**config.mk**
```make
export PLATFORM = asap7
export DESIGN_NAME = bram_stream_reader
export DESIGN_NICKNAME = d
export VERILOG_FILES = /design/src/rtl/bram_stream_reader.sv
export SDC_FILE = /design/constraint.sdc
export NUM_CORES = 1
export LEC_CHECK = 0
export BUFFER_PORTS_ARGS = -buffer_cell BUFx4_ASAP7_75t_R
export CORE_UTILIZATION = 23
export CORNER = BC
export CTS_BUF_LIST = BUFx8_ASAP7_75t_R BUFx16f_ASAP7_75t_R
export CTS_CLUSTER_DIAMETER = 15
export DETAILED_ROUTE_END_ITERATION = 8
export PLACE_DENSITY = 0.38
export SLEW_MARGIN = 10
export SYNTH_ARGS = -nofsm -noshare
export SYNTH_HDL_FRONTEND = slang
export SYNTH_SLANG_ARGS = --single-unit
```
**constraint.sdc**
```tcl
# times in ps, capacitances in fF
create_clock -name i_CLK -period 269 [get_ports i_CLK]
set_clock_uncertainty 15 [all_clocks]
set_input_delay 40.35 -clock i_CLK [delete_from_list [all_inputs] [get_ports i_CLK]]
set_output_delay 40.35 -clock i_CLK [all_outputs]
set_load 2 [all_outputs]
```
**src/rtl/bram_stream_reader.sv**
```systemverilog
// rtl/bram_stream_reader.sv - sequential line-memory reader streaming words through a 2-entry skid FIFO
module bram_stream_reader #(
    parameter int RAM_WIDTH  = 13,
    parameter int NB_ADDRESS = 10
) (
    input  logic                  i_CLK,
    input  logic                  i_reset,
    input  logic                  i_start,
    input  logic [NB_ADDRESS-1:0] i_baseAdd,
    input  logic [NB_ADDRESS:0]   i_length,
    output logic [NB_ADDRESS-1:0] o_readAdd,
    input  logic [RAM_WIDTH-1:0]  i_memData,
    output logic [RAM_WIDTH-1:0]  o_data,
    output logic                  o_valid,
    input  logic                  i_ready,
    output logic                  o_busy,
    output logic                  o_done
);

    typedef enum logic [1:0] {
        IDLE,
        RUN,
        DRAIN
    } state_t;

    localparam logic [NB_ADDRESS-1:0] ADDR_ONE = 1;
    localparam logic [NB_ADDRESS:0]   CNT_ONE  = 1;

    state_t                 state;
    state_t                 state_next;
    logic [NB_ADDRESS-1:0]  addr_cnt;
    logic [NB_ADDRESS-1:0]  last_add;
    logic [NB_ADDRESS:0]    issue_cnt;
    logic [NB_ADDRESS:0]    remain_cnt;
    logic                   inflight;
    logic [RAM_WIDTH-1:0]   fifo_mem [2];
    logic                   wr_ptr;
    logic                   rd_ptr;
    logic [1:0]             fifo_count;
    logic                   pop;
    logic                   push;
    logic                   issue;
    logic                   accept;
    logic                   done_next;
    logic                   done_q;
    logic [2:0]             occ_next;

    assign o_valid  = (fifo_count != 2'd0);
    assign o_data   = fifo_mem[rd_ptr];
    assign pop      = o_valid && i_ready;
    assign push     = inflight;
    assign o_busy   = (state != IDLE);
    assign o_done   = done_q;

    // Occupancy the FIFO will have once this cycle's pop and pending capture settle;
    // issuing only while it is below 2 leaves room for the word this issue brings back.
    assign occ_next = {1'b0, fifo_count} + {2'b00, inflight} - {2'b00, pop};

    // The memory samples the address every cycle; when idle it keeps seeing the last one.
    assign o_readAdd = issue ? addr_cnt : last_add;

    always_ff @(posedge i_CLK) begin
        if (i_reset) begin
            state <= IDLE;
        end else begin
            state <= state_next;
        end
    end

    always_comb begin
        state_next = state;
        issue      = 1'b0;
        accept     = 1'b0;
        done_next  = 1'b0;
        case (state)
            IDLE: begin
                if (i_start) begin
                    if (i_length != '0) begin
                        accept     = 1'b1;
                        state_next = RUN;
                    end else begin
                        done_next  = 1'b1;
                    end
                end
            end
            RUN: begin
                issue = (issue_cnt != '0) && (occ_next < 3'd2);
                if ((issue_cnt == '0) || (issue && (issue_cnt == CNT_ONE))) begin
                    state_next = DRAIN;
                end
            end
            DRAIN: begin
                if ((remain_cnt == '0) || (pop && (remain_cnt == CNT_ONE))) begin
                    state_next = IDLE;
                    done_next  = 1'b1;
                end
            end
            default: begin
                state_next = IDLE;
            end
        endcase
    end

    always_ff @(posedge i_CLK) begin
        if (i_reset) begin
            addr_cnt    <= '0;
            last_add    <= '0;
            issue_cnt   <= '0;
            remain_cnt  <= '0;
            inflight    <= 1'b0;
            wr_ptr      <= 1'b0;
            rd_ptr      <= 1'b0;
            fifo_count  <= 2'd0;
            fifo_mem[0] <= '0;
            fifo_mem[1] <= '0;
            done_q      <= 1'b0;
        end else begin
            done_q   <= done_next;
            inflight <= issue;
            last_add <= o_readAdd;

            if (accept) begin
                addr_cnt   <= i_baseAdd;
                issue_cnt  <= i_length;
                remain_cnt <= i_length;
            end else begin
                if (issue) begin
                    addr_cnt  <= addr_cnt + ADDR_ONE;
                    issue_cnt <= issue_cnt - CNT_ONE;
                end
                if (pop && (remain_cnt != '0)) begin
                    remain_cnt <= remain_cnt - CNT_ONE;
                end
            end

            if (push) begin
                fifo_mem[wr_ptr] <= i_memData;
                wr_ptr           <= ~wr_ptr;
            end
            if (pop) begin
                rd_ptr <= ~rd_ptr;
            end

            case ({push, pop})
                2'b10:   fifo_count <= fifo_count + 2'd1;
                2'b01:   fifo_count <= fifo_count - 2'd1;
                default: fifo_count <= fifo_count;
            endcase
        end
    end

endmodule

```
**asap7_excerpts/config.mk**
```make
# From asap7/config.mk (excerpt)
# A value set with ?= is a default, which the design's own settings replace.
export DONT_USE_CELLS          = *x1p*_ASAP7* *xp*_ASAP7*
export DONT_USE_CELLS          += SDF* ICG*
export MIN_ROUTING_LAYER       ?= M2
export MIN_CLK_ROUTING_LAYER   ?= M4
export MAX_ROUTING_LAYER       ?= M7
```
**asap7_excerpts/tech.lef**
```lef
# From asap7/lef/asap7_tech_1x_201209.lef (excerpt)
LAYER M2
  TYPE ROUTING ;
  DIRECTION HORIZONTAL ;
  WIDTH 0.018 ;
  PITCH 0.045 0.036 ;
END M2
LAYER M3
  TYPE ROUTING ;
  DIRECTION VERTICAL ;
  PITCH 0.036 ;
  WIDTH 0.018 ;
END M3
LAYER M4
  TYPE ROUTING ;
  DIRECTION HORIZONTAL ;
  PITCH 0.048 ;
  WIDTH 0.024 ;
END M4
LAYER M5
  TYPE ROUTING ;
  DIRECTION VERTICAL ;
  PITCH 0.048 ;
  WIDTH 0.024 ;
END M5
LAYER M6
  TYPE ROUTING ;
  DIRECTION HORIZONTAL ;
  PITCH 0.064 ;
  WIDTH 0.032 ;
END M6
LAYER M7
  TYPE ROUTING ;
  DIRECTION VERTICAL ;
  PITCH 0.064 ;
  WIDTH 0.032 ;
  TYPE ROUTING ;
  DIRECTION VERTICAL ;
END M7
# From asap7/lef/asap7sc7p5t_28_R_1x_220121a.lef (excerpt)
SITE asap7sc7p5t
  CLASS CORE ;
  SIZE 0.054 BY 0.270 ;
END asap7sc7p5t
```
**asap7_excerpts/setRC.tcl**
```tcl
# From asap7/setRC.tcl (excerpt)
# Resistance in kohm and capacitance in fF, per um of wire. Final timing uses extracted values instead.
set_layer_rc -layer M2 -resistance 4.62311E-02 -capacitance 1.84542E-01
set_layer_rc -layer M3 -resistance 3.63251E-02 -capacitance 1.53955E-01
set_layer_rc -layer M4 -resistance 2.03083E-02 -capacitance 1.89434E-01
set_layer_rc -layer M5 -resistance 1.93005E-02 -capacitance 1.71593E-01
set_layer_rc -layer M6 -resistance 1.18619E-02 -capacitance 1.76146E-01
set_layer_rc -layer M7 -resistance 1.25311E-02 -capacitance 1.47030E-01
set_wire_rc -signal -resistance 3.23151E-02 -capacitance 1.73323E-01
set_wire_rc -clock -resistance 5.13971E-02 -capacitance 1.44549E-01
```
**asap7_excerpts/cells.lib**
```liberty
/* Excerpt of the cell library that the flow read, with its values unchanged. Cells: for some kinds
   of gate, the type with the most total area after synthesis of run 1. It also covers part of the
   worst setup path after layout of run 1. Delay tables are given for some arcs of that path. All
   files have the units and conditions of the first. Everything else is left out. */
/* asap7/lib/NLDM/asap7sc7p5t_AO_RVT_FF_nldm_211120.lib.gz */
library (asap7sc7p5t_AO_RVT_FF_nldm_211120) {
  delay_model : table_lookup;
  capacitive_load_unit (1,ff);
  leakage_power_unit : "1pW";
  time_unit : "1ps";
  voltage_unit : "1V";
  nom_temperature : 0;
  nom_voltage : 0.77;
  operating_conditions (PVT_0P77V_0C) {
    process : 1;
    temperature : 0;
    voltage : 0.77;
  }
  cell (AOI21x1_ASAP7_75t_R) {
    area : 0.11664;
    leakage_power () {
      value : 80.7926;
    }
    pin (Y) {
      direction : output;
      function : "(!A1 * !B) + (!A2 * !B)";
    }
    pin (A1) {
      direction : input;
      capacitance : 1.23979;
    }
    pin (A2) {
      direction : input;
      capacitance : 1.08977;
    }
    pin (B) {
      direction : input;
      capacitance : 1.24162;
    }
  }
}
/* asap7/lib/NLDM/asap7sc7p5t_INVBUF_RVT_FF_nldm_220122.lib.gz */
library (asap7sc7p5t_INVBUF_RVT_FF_nldm_211120) {
  lu_table_template (delay_template_7x7_x1) {
    variable_1 : input_net_transition;
    variable_2 : total_output_net_capacitance;
  }
  cell (BUFx4f_ASAP7_75t_R) {
    area : 0.11664;
    pin (Y) {
      direction : output;
      function : "A";
      timing () {
        related_pin : "A";
        timing_sense : positive_unate;
        timing_type : combinational;
        cell_rise (delay_template_7x7_x1) {
          index_1 ("5, 10, 20, 40, 80, 160, 320");
          index_2 ("2.88, 5.76, 11.52, 23.04, 46.08, 92.16, 184.32");
          values ( \
            "12.3425, 14.6753, 18.7598, 26.5801, 41.9685, 72.6494, 133.942", \
            "13.8758, 16.171, 20.2855, 28.1012, 43.4944, 74.1824, 135.469", \
            "16.5135, 18.815, 22.9114, 30.6994, 46.1162, 76.8044, 138.095", \
            "20.0382, 22.4149, 26.6022, 34.4183, 49.7349, 80.5234, 141.855", \
            "24.6329, 27.1057, 31.3138, 39.1636, 54.6129, 85.3131, 146.661", \
            "30.3348, 32.9988, 37.4095, 45.1597, 60.6023, 91.2461, 152.452", \
            "36.7901, 39.8875, 44.6606, 52.694, 67.7352, 98.6292, 159.502" \
          );
        }
      }
    }
    pin (A) {
      direction : input;
      capacitance : 1.08995;
    }
  }
}
/* asap7/lib/NLDM/asap7sc7p5t_OA_RVT_FF_nldm_211120.lib.gz */
library (asap7sc7p5t_OA_RVT_FF_nldm_211120) {
  cell (OA21x2_ASAP7_75t_R) {
    area : 0.10206;
    leakage_power () {
      value : 118.393;
    }
    pin (Y) {
      direction : output;
      function : "(A1 * B) + (A2 * B)";
    }
    pin (A1) {
      direction : input;
      capacitance : 0.618357;
    }
    pin (A2) {
      direction : input;
      capacitance : 0.64849;
    }
    pin (B) {
      direction : input;
      capacitance : 0.636321;
    }
  }
}
/* asap7/lib/NLDM/asap7sc7p5t_SIMPLE_RVT_FF_nldm_211120.lib.gz */
library (asap7sc7p5t_SIMPLE_RVT_FF_nldm_250407) {
  lu_table_template (delay_template_7x7) {
    variable_1 : input_net_transition;
    variable_2 : total_output_net_capacitance;
  }
  cell (AND5x2_ASAP7_75t_R) {
    area : 0.2916;
    pin (Y) {
      direction : output;
      function : "(A * B * C * D * E)";
      timing () {
        related_pin : "D";
        timing_sense : positive_unate;
        timing_type : combinational;
        cell_fall (delay_template_7x7) {
          index_1 ("5, 10, 20, 40, 80, 160, 320");
          index_2 ("5.76, 11.52, 23.04, 46.08, 92.16, 184.32, 368.64");
          values ( \
            "25.6297, 32.8242, 46.4637, 73.3837, 126.956, 233.965, 447.981", \
            "27.2811, 34.463, 48.1084, 75.0292, 128.597, 235.587, 449.631", \
            "30.6529, 37.8463, 51.4952, 78.4171, 131.979, 239.044, 453.026", \
            "36.9387, 44.1277, 57.7404, 84.6803, 138.259, 245.291, 459.31", \
            "46.3785, 53.697, 67.3899, 94.306, 147.932, 254.948, 468.861", \
            "59.9535, 67.5089, 81.1442, 107.969, 161.619, 268.725, 482.75", \
            "79.8266, 87.7098, 101.598, 128.502, 182.111, 289.182, 503.139" \
          );
        }
      }
    }
    pin (A) {
      direction : input;
      capacitance : 1.08663;
    }
    pin (B) {
      direction : input;
      capacitance : 1.0386;
    }
    pin (C) {
      direction : input;
      capacitance : 1.07039;
    }
    pin (D) {
      direction : input;
      capacitance : 1.03709;
    }
    pin (E) {
      direction : input;
      capacitance : 1.02537;
    }
  }
}
/* asap7/lib/NLDM/asap7sc7p5t_SEQ_RVT_FF_nldm_220123.lib */
library (asap7sc7p5t_SEQ_RVT_FF_nldm_220123) {
  lu_table_template (delay_template_7x7) {
    variable_1 : input_net_transition;
    variable_2 : total_output_net_capacitance;
  }
  cell (DFFHQNx1_ASAP7_75t_R) {
    area : 0.2916;
    leakage_power () {
      value : 150.698;
    }
    pin (QN) {
      direction : output;
      function : "IQN";
      timing () {
        related_pin : "CLK";
        timing_sense : non_unate;
        timing_type : rising_edge;
        cell_fall (delay_template_7x7) {
          index_1 ("5, 10, 20, 40, 80, 160, 320");
          index_2 ("0.72, 1.44, 2.88, 5.76, 11.52, 23.04, 46.08");
          values ( \
            "32.221, 35.789, 41.5655, 50.4255, 65.2031, 92.4605, 145.878", \
            "33.746, 37.3171, 43.095, 51.954, 66.7169, 93.9906, 147.409", \
            "36.461, 40.0331, 45.8049, 54.6668, 69.46, 96.7046, 150.123", \
            "40.3932, 43.9543, 49.7248, 58.5865, 73.3693, 100.627, 154.045", \
            "45.564, 49.1282, 54.8955, 63.7651, 78.5317, 105.809, 159.231", \
            "52.3004, 55.8437, 61.6145, 70.4879, 85.2735, 112.537, 165.966", \
            "60.604, 64.1543, 69.9242, 78.7897, 93.5819, 120.861, 174.31" \
          );
        }
      }
    }
    pin (CLK) {
      direction : input;
      capacitance : 0.52201;
    }
    pin (D) {
      direction : input;
      capacitance : 0.62135;
    }
    ff (IQN,IQNN) {
      clocked_on : "CLK";
      next_state : "!D";
    }
  }
}
```
=== After elaboration in Yosys (flattened, before gate mapping) ===
Memory sizes are Yosys's and may differ from the RTL's. A register that Yosys moved wholly into a read port is not among the register bits.
Index checks and enable logic that the tools add are counted.

* Add/sub/neg operators: 7
* $lt $le $gt $ge: 1
* Equal/unequal tests: 10
* Mux-type cells: 31
* Bitwise operators: 2
* Reduce and logical (&&, ||, !) cells: 20

{| class="wikitable"
|+ Operators by type and width
! kind !! number
|-
| $mux W11 || 4
|-
| $reduce_bool A11 Y1 || 3
|-
| $mux W10 || 3
|-
| $eq A11 B1 Y1 const B || 2
|-
| $logic_not A11 Y1 || 2
|-
| $sub A11 B1 Y11 const B || 2
|-
| $mux W1 || 16
|-
| $mux W13 || 1
|-
| $reduce_or A13 Y1 || 1
|-
| $add A10 B1 Y10 const B || 1
|-
| $reduce_bool A2 Y1 || 5
|-
| $mux W2 || 4
|-
| $ne A2 B2 Y1 const B || 4
|-
| $pmux W2 S3 || 1
|-
| $logic_and A1 B1 Y1 || 5
|-
| $eq A2 B1 Y1 const B || 2
|-
| $eq A2 B2 Y1 const B || 2
|-
| $pmux W2 S2 || 1
|-
| $reduce_and A4 Y1 || 1
|-
| $add A2 B1 Y3 || 1
|-
| $lt A3 B2 Y1 const B || 1
|-
| $sub A3 B1 Y3 || 1
|-
| $add A2 B1 Y2 const B || 1
|-
| $logic_not A2 Y1 || 1
|-
| other kinds (4) || 6
|}

* Flip-flop bits (word level): 50
* Bits in writable memories: 26
* Input port bits: 38
* Output and inout port bits: 26
* Memories kept: 1

{| class="wikitable"
|+ Memories
! memory !! depth !! width !! read ports !! clocked after memory_dff !! wr ports !! RTL line !! RTL
|-
| fifo_mem || 2 || 13 || 1 || 1 || 2 || 36 || <nowiki>logic [RAM_WIDTH-1:0] fifo_mem [2];</nowiki>
|}

=== Longest topological paths before layout ===
Gate-level depths: netlist of run 1.

* Word-level depth: 9
* Depth in mapped cells: 7
* Depth with buffers taken out: 5

=== Worst setup path before layout of run 1 ===
Ideal clock, no wire load.

* Kind: reg2out
* Start point: register issue_cnt[9]
* End point: output o_readAdd[8]
* Arrival: 176.8 ps
* Slack: 36.9 ps
* Stages on the path, launching flop included: 7
* Cells stage by stage: DFFHQNx1 -> AND5x2 -> NAND3x1 -> AND3x1 -> BUFx2 -> AND2x2 -> AOI21x1

* Cells in the longest elaborated chain, start to end: 4

{| class="wikitable"
|+ Ends and longest elaborated chain
! element !! RTL line !! RTL
|-
| start, declared || 33 || <nowiki>logic [NB_ADDRESS:0] issue_cnt;</nowiki>
|-
| start signal, assigned || 124 || <nowiki>issue_cnt <= i_length;</nowiki>
|-
| start signal, assigned || 129 || <nowiki>issue_cnt <= issue_cnt - CNT_ONE;</nowiki>
|-
| $reduce_bool A11 Y1 || 87 || <nowiki>issue = (issue_cnt != '0) && (occ_next < 3'd2);</nowiki>
|-
| $logic_and A1 B1 Y1 || 87 ||
|-
| $mux W1 || 75 || <nowiki>case (state)</nowiki>
|-
| $mux W10 || 60 || <nowiki>assign o_readAdd = issue ? addr_cnt : last_add;</nowiki>
|-
| end, declared || 11 || <nowiki>output logic [NB_ADDRESS-1:0] o_readAdd,</nowiki>
|}

Every way passes these cells.

=== Worst setup path after layout of run 1 ===
* Start point: register issue_cnt[8]
* End point: output o_readAdd[5]

Same word-level chain as after synthesis.

=== Cells and area after synthesis of run 1, for the excerpt's cell types ===
{| class="wikitable"
|+ Instances and area
! cell !! number !! total area (um2)
|-
| DFFHQNx1 || 77 || 22.453
|-
| OA21x2 || 41 || 4.184
|-
| AOI21x1 || 22 || 2.566
|-
| AND5x2 || 1 || 0.292
|-
| types not in the excerpt (32) || 314 || 30.705
|-
| total || 455 || 60.201
|}

=== Slew, load and delay along the final worst setup path of run 1 ===
Loads are pin plus wire capacitance. Wire resistance can move a delay away from a plain table lookup.

* Kind: reg2out
* Launch clock arrival: 41.4 ps

{| class="wikitable"
|+ Arcs
! cell !! timing arc !! edges !! input wire delay (ps) !! input slew (ps) !! load (fF) !! cell delay (ps)
|-
| DFFHQNx1 || CLK->QN || rise->fall || 0.0 || 14.2 || 2.36 || 42.1
|-
| AND5x2 || D->Y || fall->fall || 0.2 || 22.6 || 4.72 || 30.0
|-
| AND3x4 || B->Y || fall->fall || 0.2 || 16.6 || 1.92 || 21.7
|-
| OR3x2 || C->Y || fall->fall || 0.3 || 7.7 || 5.95 || 32.5
|-
| BUFx6f || A->Y || fall->fall || 1.1 || 22.5 || 6.96 || 19.0
|-
| AOI21x1 || A2->Y || fall->rise || 0.8 || 10.4 || 1.36 || 10.5
|-
| BUFx4f || A->Y || rise->rise || 0.1 || 14.4 || 2.17 || 14.4
|}

* Arrival: 214.4 ps
* Data required time: 213.6 ps
* Slack: -0.7 ps

==> results.ini, run 1 <==
[status]
status=finished with violations
failed_checks=negative setup slack

[route]
wl_m3_microns=730
routed_wire_length_on_m4_microns=84
wl_microns=1530
drt_drc_violations_left=0
antenna_violating_nets_post_route=0
dr_total_vias=4535
post_drt_wl_per_cell_microns=2.30
m2_layer_wirelength_in_the_final_routing_microns=690
number_of_optimization_iterations_in_the_first_detailed_route_pass=3
initialDrtViolationCount=78
via_per_inst=6.80

[worst_setup_path]
cp_num_buf_inv=2
timing.critical_path.to_type=primary output
timing.critical_path.to=o_readAdd[5]
worstSetupStartpoint=issue_cnt[8]
start_kind=register
critical_path_required_ps=214
r2r-start=issue_cnt[2]
crit_path_top_delay_cell=DFFHQNx1_ASAP7_75t_R
critical-path-top-delay-family=simple AND/OR/NAND/NOR gates
critical_path_cell_count=6
cp_cell_sequence=AND5x2, AND3x4, OR3x2, BUFx6f, AOI21x1, BUFx4f
timing.critical_path.fanout_max=6
worst-r2r-setup-slack_ps=33
rr_endpoint=addr_cnt[9]
cp.arrival_ps=214
crit_path_max_incr_delay_ps=42
rr_worst_depth=8
worstSetupPathType=register to primary output

[clock_network]
clock_slew_at_the_register_clock_pins_of_the_worst_setup_and_hold_paths_ps=14
cts.sink_count=77
tritoncts=built
clock_latency_ps=43
cts_inserted_buffers=9
buffer_cell_driving_the_clock_tree_root=BUFx8_ASAP7_75t_R
clock_path_buffers=2
h-tree-depth=3

[min_path]
holdCritPathClass=input pin to register

[grt]
grt_max_degree=27
grt_usage=0.0571
grt_first_pass_wirelength_microns=2350
grt.overflow.total=0
grt_pass1_vias=4353

[placement]
finalWeightedCongestion=0.509
numPortBuffers=63
placed_cell_area_sq_um=69.7
dp_hpwl_microns=1040

[synth]
synth.avg_cell_area_sq_um=0.132
most_used_flip_flop_cell_after_synthesis=DFFHQNx1_ASAP7_75t_R
area_of_the_mapped_netlist_sq_um=60.2
most_common_cell_in_the_synthesized_netlist=DFFHQNx1_ASAP7_75t_R
synth_async_sr_flop_share=0
synth_nets=493
yosysSeqAreaShare=0.373
synth_area_leaders=DFFHQNx1_ASAP7_75t_R (37%), OA21x2_ASAP7_75t_R (7.0%), AOI21x1_ASAP7_75t_R (4.3%), AND2x2_ASAP7_75t_R (3.8%), AOI211x1_ASAP7_75t_R (3.8%)
post-synth-top-area-fraction=0.373
number_of_different_library_cells_in_the_post_synthesis_netlist=36
ys_top_cells_by_count=DFFHQNx1_ASAP7_75t_R (77), INVx1_ASAP7_75t_R (52), OA21x2_ASAP7_75t_R (41)
synth_area_leader=DFFHQNx1_ASAP7_75t_R
synth-warning-count=1
postSynthCellCount=455
synth-seq-cells=77

[power_and_ir_drop]
vdd.ir_drop.worst_v=0.00554
power.share.sequential=0.326
power_switching_share=0.353
share_clk_of_total_power=0.220
power.leakage_nw=47.9
internal_power_mw=1.30
combinationalPowerShare=0.455
power.switching_mw=0.709
pwr_density_cell_mw_per_mm2=26500

[floorplanning]
pin_count=64
fp.coreArea_sq_um=257
dieArea_sq_um=330
floorplan.initialDensity=0.234
die_height_microns=18.2
std_cell_rows=59
chipWidth_microns=18.2

[finish]
regArea_sq_um=22.5
finished_cell_area_sq_um=75.9
multiInputGateArea_sq_um=33.5
antennaDiodeCount=0
nets=582
post_route_cells_drive_above_1_share=0.426
postLayoutCoreUtil=0.295
filler_cell_count=1168
area.growth.synth_to_final_pct=26.1

[timing]
timing.final.crit_share=1.00
finalHoldViolations=0
tightestPinTransition_ps=87.0
setup_viol_count_final=2
fin_setup_tns_ps=-0.792
grt_setup_unrepaired=true
worst_slack_ps=-0.747
worst_slew_margin_relative_to_its_limit=0.728
timing_max_transition_violations_final=0
clock.fmax_mhz=3710
final.min_clock_period_ps=270

[job]
cap_viol_max_count=0

-- worst min path at each step --
stage	slack (ps)	to	cells past startpoint	startpoint
after floorplan	26	last_add[0]	1	last_add[0]
after global placement	27	last_add[5]	1	last_add[5]
after detailed placement	27	last_add[4]	1	last_add[4]
after CTS	0.4	fifo_mem[0][2]	2	i_memData[2]
after global routing	0.5	fifo_mem[0][2]	2	i_memData[2]
final	2	fifo_mem[0][2]	2	i_memData[2]
-- cells by family after synthesis --
kind of cell,after synthesis,synth area share
DFF,77,0.373
xor gates and xnor gates,12,0.0320
and+or+nand+nor,132,0.209
AOI/OAI and AO/OA,151,0.306
buffers and inverters,83,0.0804
-- through the flow --
step	setup WS [ps]	power (mW)	hold WS, ps	cells
after floorplan	36.9	1.30	25.9	455
after global placement	8.34	1.51	27.1	627
after detailed placement	6.19	1.51	27.0	627
after CTS	-4.94	2.02	0.360	664
after global routing	-7.21	2.08	0.532	667
final	-0.747	2.01	2.05	667
-- flip-flops by register name, indices dropped and copies added (netlist names), named ones only --
name        cells
remain_cnt     11
issue_cnt      11
o_done          1
wr_ptr          1
fifo_count      2
fifo_mem       26
state           2
rd_ptr          1
last_add       10
addr_cnt       10
inflight        1
-- power groups by stage --
stage                     combinational [mW]  clock [mW]  sequential (mW)
after global routing                   0.956       0.462            0.660
after global placement                 0.836           0            0.673
after detailed placement               0.835           0            0.673
after CTS                              0.913       0.450            0.655
after floorplan                        0.644           0            0.660
final                                  0.914       0.442            0.654
-- placed cells by master, fill, tap and decap left out, types with 11 or more instances in the layout --
cell type and instances:
AND2x2_ASAP7_75t_R 26, AO22x1_ASAP7_75t_R 13, AND3x1_ASAP7_75t_R 14, NOR2x1_ASAP7_75t_R 12
OA21x2_ASAP7_75t_R 41, BUFx3_ASAP7_75t_R 28, AOI211x1_ASAP7_75t_R 13, INVx1_ASAP7_75t_R 52
DFFHQNx1_ASAP7_75t_R 77, BUFx4_ASAP7_75t_R 54, AND4x1_ASAP7_75t_R 11, OA211x2_ASAP7_75t_R 15
OAI21x1_ASAP7_75t_R 14, AOI21x1_ASAP7_75t_R 22, OR3x1_ASAP7_75t_R 13, NAND2x1_ASAP7_75t_R 25
-- metal layers --
metal / GRT usage / part of all wire / vias up
M2: 0.137 / 0.45 / 2524
M5: 0.0122 / 0.018 / 0
M4: 0.0175 / 0.055 / 39
M1: - / - / 1814
M6: 0 / 0 / 0
M7: 0 / 0 / -
M3: 0.112 / 0.48 / 158
-- final cells by class --
cell class                      count  share of cell area
Timing Repair Buffer              108               0.143
Multi-Input combinational cell    296               0.441
Inverter                           52              0.0300
Clock buffer                       11              0.0292
Tap cell                          118              0.0453
Clock inverter                      5              0.0161
Sequential cell                    77               0.296
-- timing repair --
| action | in CTS | in global routing |
|---|---|---|
| cloned | 3 | 0 |
| setup endpoints to repair | 10 | 10 |
| setup buffers | 8 | 3 |
| resized for setup | 20 | 0 |
| hold buffers | 10 | 0 |
| pin swaps | 5 | 1 |
| endpoints found under the hold margin | 10 | 0 |
(Power assumes the default switching activity.)
==> run 2: changes to the inputs <==
--- a/config.mk
+++ b/config.mk
@@ -6,12 +6,12 @@
 export NUM_CORES = 1
 export LEC_CHECK = 0
 export BUFFER_PORTS_ARGS = -buffer_cell BUFx4_ASAP7_75t_R
+export CORE_MARGIN = 1.2
 export CORE_UTILIZATION = 23
 export CORNER = BC
 export CTS_BUF_LIST = BUFx8_ASAP7_75t_R BUFx16f_ASAP7_75t_R
 export CTS_CLUSTER_DIAMETER = 15
 export DETAILED_ROUTE_END_ITERATION = 8
-export PLACE_DENSITY = 0.38
 export SLEW_MARGIN = 10
 export SYNTH_ARGS = -nofsm -noshare
 export SYNTH_HDL_FRONTEND = slang
==> results.ini, run 2 (synthesis gave the netlist of run 1 again) <==
[floorplanning]
fp.coreArea_sq_um=256
die_height_microns=18.6
chipWidth_microns=18.6
floorplan.initialDensity=0.235
std_cell_rows=59
dieArea_sq_um=345
pin_count=64

[route]
drt_drc_violations_left=0
post_drt_wl_per_cell_microns=2.11
antenna_violating_nets_post_route=0
via_per_inst=6.74
initialDrtViolationCount=72
number_of_optimization_iterations_in_the_first_detailed_route_pass=4
dr_total_vias=4433
wl_microns=1390

[worst_setup_path]
worstSetupPathType=register to primary output
critical_path_required_ps=214
timing.critical_path.fanout_max=7
crit_path_top_delay_cell=DFFHQNx1_ASAP7_75t_R
crit_path_max_incr_delay_ps=42
start_kind=register
cp.arrival_ps=206
cp_cell_sequence=AO21x1, AO21x2, AND3x4, AND2x2, AOI21x1, BUFx4
timing.critical_path.to_type=primary output
rr_worst_depth=8

[grt]
grt_usage=0.0491
grt_max_degree=27
grt.overflow.total=0
grt_first_pass_wirelength_microns=2150
grt_pass1_vias=3981

[timing]
grt_setup_unrepaired=false
finalHoldViolations=0
fin_setup_tns_ps=0
final.min_clock_period_ps=262
tightestPinTransition_ps=76.4
worst_slew_margin_relative_to_its_limit=0.761
timing_max_transition_violations_final=0
clock.fmax_mhz=3820
worst_slack_ps=7.40
timing.final.crit_share=0.972
setup_viol_count_final=0
final.hold.worst_slack_ps=2.73

[placement]
finalWeightedCongestion=0.524
dp_hpwl_microns=994
numPortBuffers=63
dp_slack_ps=5.40

[clock_network]
tritoncts=built
clock_latency_ps=42
clock_slew_at_the_register_clock_pins_of_the_worst_setup_and_hold_paths_ps=12
h-tree-depth=3
clock_path_buffers=2
buffer_cell_driving_the_clock_tree_root=BUFx8_ASAP7_75t_R
cts_hold_buf=0
cts_inserted_buffers=9
cts.sink_count=77

[finish]
antennaDiodeCount=0
multiInputGateArea_sq_um=33.4
nets=574
layout.cells.most_common=DFFHQNx1_ASAP7_75t_R
largest_register_ffs=26
regArea_sq_um=22.5
final_cell_mix=DFFHQNx1_ASAP7_75t_R (77), BUFx4_ASAP7_75t_R (57), INVx1_ASAP7_75t_R (55)
area.growth.synth_to_final_pct=21.9
filler_cell_count=1166
post_route_cells_drive_above_1_share=0.411
largest-register=fifo_mem
reg.largest.list=fifo_mem: 26 flops, issue_cnt: 11 flops, remain_cnt: 11 flops

[power_and_ir_drop]
power_switching_share=0.343
pwr_density_cell_mw_per_mm2=25500
share_clk_of_total_power=0.175
power.share.sequential=0.349
internal_power_mw=1.23
power.switching_mw=0.643
combinationalPowerShare=0.476
power.leakage_nw=46.0
vdd.ir_drop.worst_v=0.00615

[status]
status=finished, final reports clean

[job]
cap_viol_max_count=0

[min_path]
holdCritPathClass=input pin to register
hold_path_depth=2

## run 2: changes by cell type in the layout (fill, tap and decap cells not counted), moves of 3 or more
| cell | previous run | this run |
|---|---|---|
| BUFx6f_ASAP7_75t_R | 5 | 2 |
| INVx1_ASAP7_75t_R | 52 | 55 |
| BUFx2_ASAP7_75t_R | 10 | 0 |
| BUFx4_ASAP7_75t_R | 54 | 57 |
| CKINVDCx5p33_ASAP7_75t_R | 3 | 0 |
| BUFx4f_ASAP7_75t_R | 10 | 6 |
| BUFx3_ASAP7_75t_R | 28 | 35 |
## run 2: worst paths after layout
kind                      from             end  slack (ps)
hold reg to reg    last_add[0]     last_add[0]          27
setup / recovery      inflight    o_readAdd[5]           7
hold / removal    i_memData[6]  fifo_mem[0][6]           3
setup reg to reg  issue_cnt[5]     addr_cnt[9]          35
## run 2: area by class of cell
cell class	instances	area share
clock buffer	10	0.0238
clock inverter	5	0.00338
inverter	52	0.0310
multi-input combinational	296	0.455
sequential	77	0.306
tap	118	0.0469
timing repair buffer	100	0.134
## run 2: repair_timing
item	in CTS	in global routing
setup endpoints to repair	10	10
resized for setup	5	8
pin swaps	3	3
gates cloned	1	0
setup buffers	7	7
## run 2: metrics by stage
step                      total power [mW]  instance area [sq um]  cells   util
after floorplan                       1.30                   60.2    455      -
after global placement                1.50                   69.6    628  0.271
after detailed placement              1.50                   69.6    628  0.271
after CTS                             1.86                   72.7    651  0.283
after global routing                  1.94                   73.4    658  0.286
final                                 1.88                   73.4    658  0.286
## run 2: per-layer routing
| layer | up-vias | routed length [microns] | GRT usage | share of wire |
|---|---|---|---|---|
| M3 | 236 | 631 | 0.0911 | 0.45 |
| M2 | 2355 | 597 | 0.116 | 0.43 |
| M5 | 0 | 44 | 0.0147 | 0.032 |
| M6 | 0 | 0 | 0 | 0 |
| M1 | 1797 | - | - | - |
| M4 | 45 | 114 | 0.0189 | 0.082 |
| M7 | - | 0 | 0 | 0 |
## run 2: worst max-delay path: cells and delay by family, from the launching register on
kind | cells | cell delay, ps
AOI/OAI and AO/OA | 3 | 57
buffers and inverters | 1 | 19
DFF | 1 | 42
and+or+nand+nor | 2 | 44
## run 2: power by group through the flow
stage                     logic, mW  clock network, mW  registers (mW)
final                         0.893              0.328           0.654
after detailed placement      0.827                  0           0.672
after floorplan               0.644                  0           0.660
after global routing          0.932              0.347           0.660
after global placement        0.827                  0           0.673
after CTS                     0.866              0.334           0.655
==> run 3: changes to the inputs <==
--- a/config.mk
+++ b/config.mk
@@ -10,8 +10,9 @@
 export CORE_UTILIZATION = 23
 export CORNER = BC
 export CTS_BUF_LIST = BUFx8_ASAP7_75t_R BUFx16f_ASAP7_75t_R
-export CTS_CLUSTER_DIAMETER = 15
+export CTS_CLUSTER_DIAMETER = 10
 export DETAILED_ROUTE_END_ITERATION = 8
+export PLACE_DENSITY_LB_ADDON = 0.15
 export SLEW_MARGIN = 10
 export SYNTH_ARGS = -nofsm -noshare
 export SYNTH_HDL_FRONTEND = slang
==> constraint.sdc (replaced) <==
# times in ps, capacitances in fF
create_clock -name i_CLK -period 269 [get_ports i_CLK]
set_clock_uncertainty 15 [all_clocks]
set_input_delay 26.9 -clock i_CLK [delete_from_list [all_inputs] [get_ports i_CLK]]
set_output_delay 26.9 -clock i_CLK [all_outputs]
set_load 2 [all_outputs]
==> results.ini, run 3 (synthesis gave the netlist of run 1 again) <==
[finish]
area.growth.synth_to_final_pct=31.0
layout.cells.most_common=DFFHQNx1_ASAP7_75t_R
finished_cell_area_sq_um=78.8
nets=623
antennaDiodeCount=0
post_route_cells_drive_above_1_share=0.464
largest_register_ffs=26
reg.largest.list=fifo_mem: 26 flops, issue_cnt: 11 flops, remain_cnt: 11 flops
final_cell_mix=DFFHQNx1_ASAP7_75t_R (76), BUFx4_ASAP7_75t_R (53), INVx1_ASAP7_75t_R (52)
layoutNonFillerInstCount=708
largest-register=fifo_mem
filler_cell_count=1221

[timing]
clock.fmax_mhz=3770
setup_viol_count_final=0
final.min_clock_period_ps=265
final.hold.worst_slack_ps=2.12
grt_setup_unrepaired=true
timing_max_transition_violations_final=0
worst_slack_ps=3.88
tightestPinTransition_ps=103
worst_slew_margin_relative_to_its_limit=0.677
timing.final.crit_share=0.986
finalHoldViolations=0

[route]
antenna_violating_nets_post_route=0
drt_drc_violations_left=0
initialDrtViolationCount=90
wl_microns=1520
post_drt_wl_per_cell_microns=2.15
dr_total_vias=4674
number_of_optimization_iterations_in_the_first_detailed_route_pass=4
via_per_inst=6.60

[grt]
grt_pass1_vias=4335
grt_usage=0.0528
grt.overflow.total=0
grt_max_degree=29
grt_first_pass_wirelength_microns=2320

[floorplanning]
floorplan.initialDensity=0.235
fp.coreArea_sq_um=256
chipWidth_microns=18.6
pin_count=64
die_height_microns=18.6
std_cell_rows=59
dieArea_sq_um=345

[worst_setup_path]
timing.critical_path.fanout_max=7
critical-path-top-delay-family=simple AND/OR/NAND/NOR gates
start_kind=register
crit_path_max_incr_delay_ps=46
critical_path_required_ps=227
timing.critical_path.to_type=primary output
worstSetupPathType=register to primary output
cp_num_buf_inv=2
cp_cell_sequence=AND4x2, NAND3x1, AND3x4, BUFx6f, AND2x4, AOI21x1, BUFx4f
cp.arrival_ps=223
crit_path_top_delay_cell=DFFHQNx1_ASAP7_75t_R

[power_and_ir_drop]
design_power_total_mw=2.06
pwr_density_cell_mw_per_mm2=26100
vdd.ir_drop.worst_v=0.00448
power.leakage_nw=50.5

[clock_network]
clock_path_buffers=2
buffer_cell_driving_the_clock_tree_root=BUFx8_ASAP7_75t_R
clock_latency_ps=42
cts_inserted_buffers=9
clock_slew_at_the_register_clock_pins_of_the_worst_setup_and_hold_paths_ps=13
cts.sink_count=77
h-tree-depth=3
tritoncts=built

[placement]
placed_cell_area_sq_um=69.2
dp_slack_ps=31.2
numPortBuffers=63
dp_cells=623
finalWeightedCongestion=0.542
dp_hpwl_microns=1040

[status]
status=finished, final reports clean

[job]
cap_viol_max_count=0

[min_path]
holdCritPathClass=input pin to register

-- run 3: changes by cell type in the layout (fill, tap and decap cells not counted), sizes merged --
cell and delta:
INV -2, AND3 -1, BUF +52, CKINVDC +1
-- run 3: area by class of cell --
type / instances / area (sq um) / share of cell area
Clock inverter: 4 / 0.583 / 0.00740
Sequential cell: 77 / 22.5 / 0.285
Clock buffer: 12 / 2.39 / 0.0303
Tap cell: 118 / 3.44 / 0.0436
Multi-Input combinational cell: 295 / 33.7 / 0.428
Inverter: 52 / 2.27 / 0.0288
Timing Repair Buffer: 150 / 14.0 / 0.177
-- run 3: worst reg2reg max path, stage delays in order (launching register included) --
cell	delay (ps)
DFFHQNx1_ASAP7_75t_R	44
AO21x1_ASAP7_75t_R	23
AO21x1_ASAP7_75t_R	25
AND3x4_ASAP7_75t_R	30
BUFx6f_ASAP7_75t_R	15
BUFx3_ASAP7_75t_R	14
BUFx3_ASAP7_75t_R	18
AO32x1_ASAP7_75t_R	26
OA21x2_ASAP7_75t_R	17
-- run 3: metal layers --
layer  part of all wire  vias to the layer above  wire length (microns)  global-route usage
M5                0.027                        0                     41              0.0151
M4                0.059                       40                     89              0.0159
M1                    -                     1895                      -                   -
M2                 0.45                     2570                    680               0.126
M3                 0.47                      169                    709               0.101
M7                    0                        -                      0                   0
M6                    0                        0                      0                   0
-- run 3: metrics by stage --
step / setup TNS, ps / util
after floorplan: 0 / -
after global placement: 0 / 0.270
after detailed placement: 0 / 0.270
after CTS: 0 / 0.295
after global routing: -23.3 / 0.308
final: 0 / 0.308
-- run 3: timing repair --
action	in CTS	in global routing
hold buffers	35	3
endpoints found under the hold margin	39	3
endpoints found under the setup margin	10	10
cloned	0	2
pin swaps	5	5
gates resized for setup	7	27
setup buffers	6	23
-- run 3: where the power goes --
part / internal (mW) / switching (mW)
clock network: 0.245 / 0.185
registers: 0.572 / 0.0853
logic: 0.546 / 0.424
-- run 3: final timing paths --
| path | startpoint | endpoint | slack [ps] | cells past startpoint |
|---|---|---|---|---|
| worst max-delay path | issue_cnt[4] | o_readAdd[0] | 4 | 7 |
| worst min register to register | last_add[7] | last_add[7] | 27 | 1 |
| worst min-delay path | i_memData[11] | fifo_mem[0][11] | 2 | 3 |
| worst max register to register | fifo_count[1] | issue_cnt[4] | 40 | 8 |
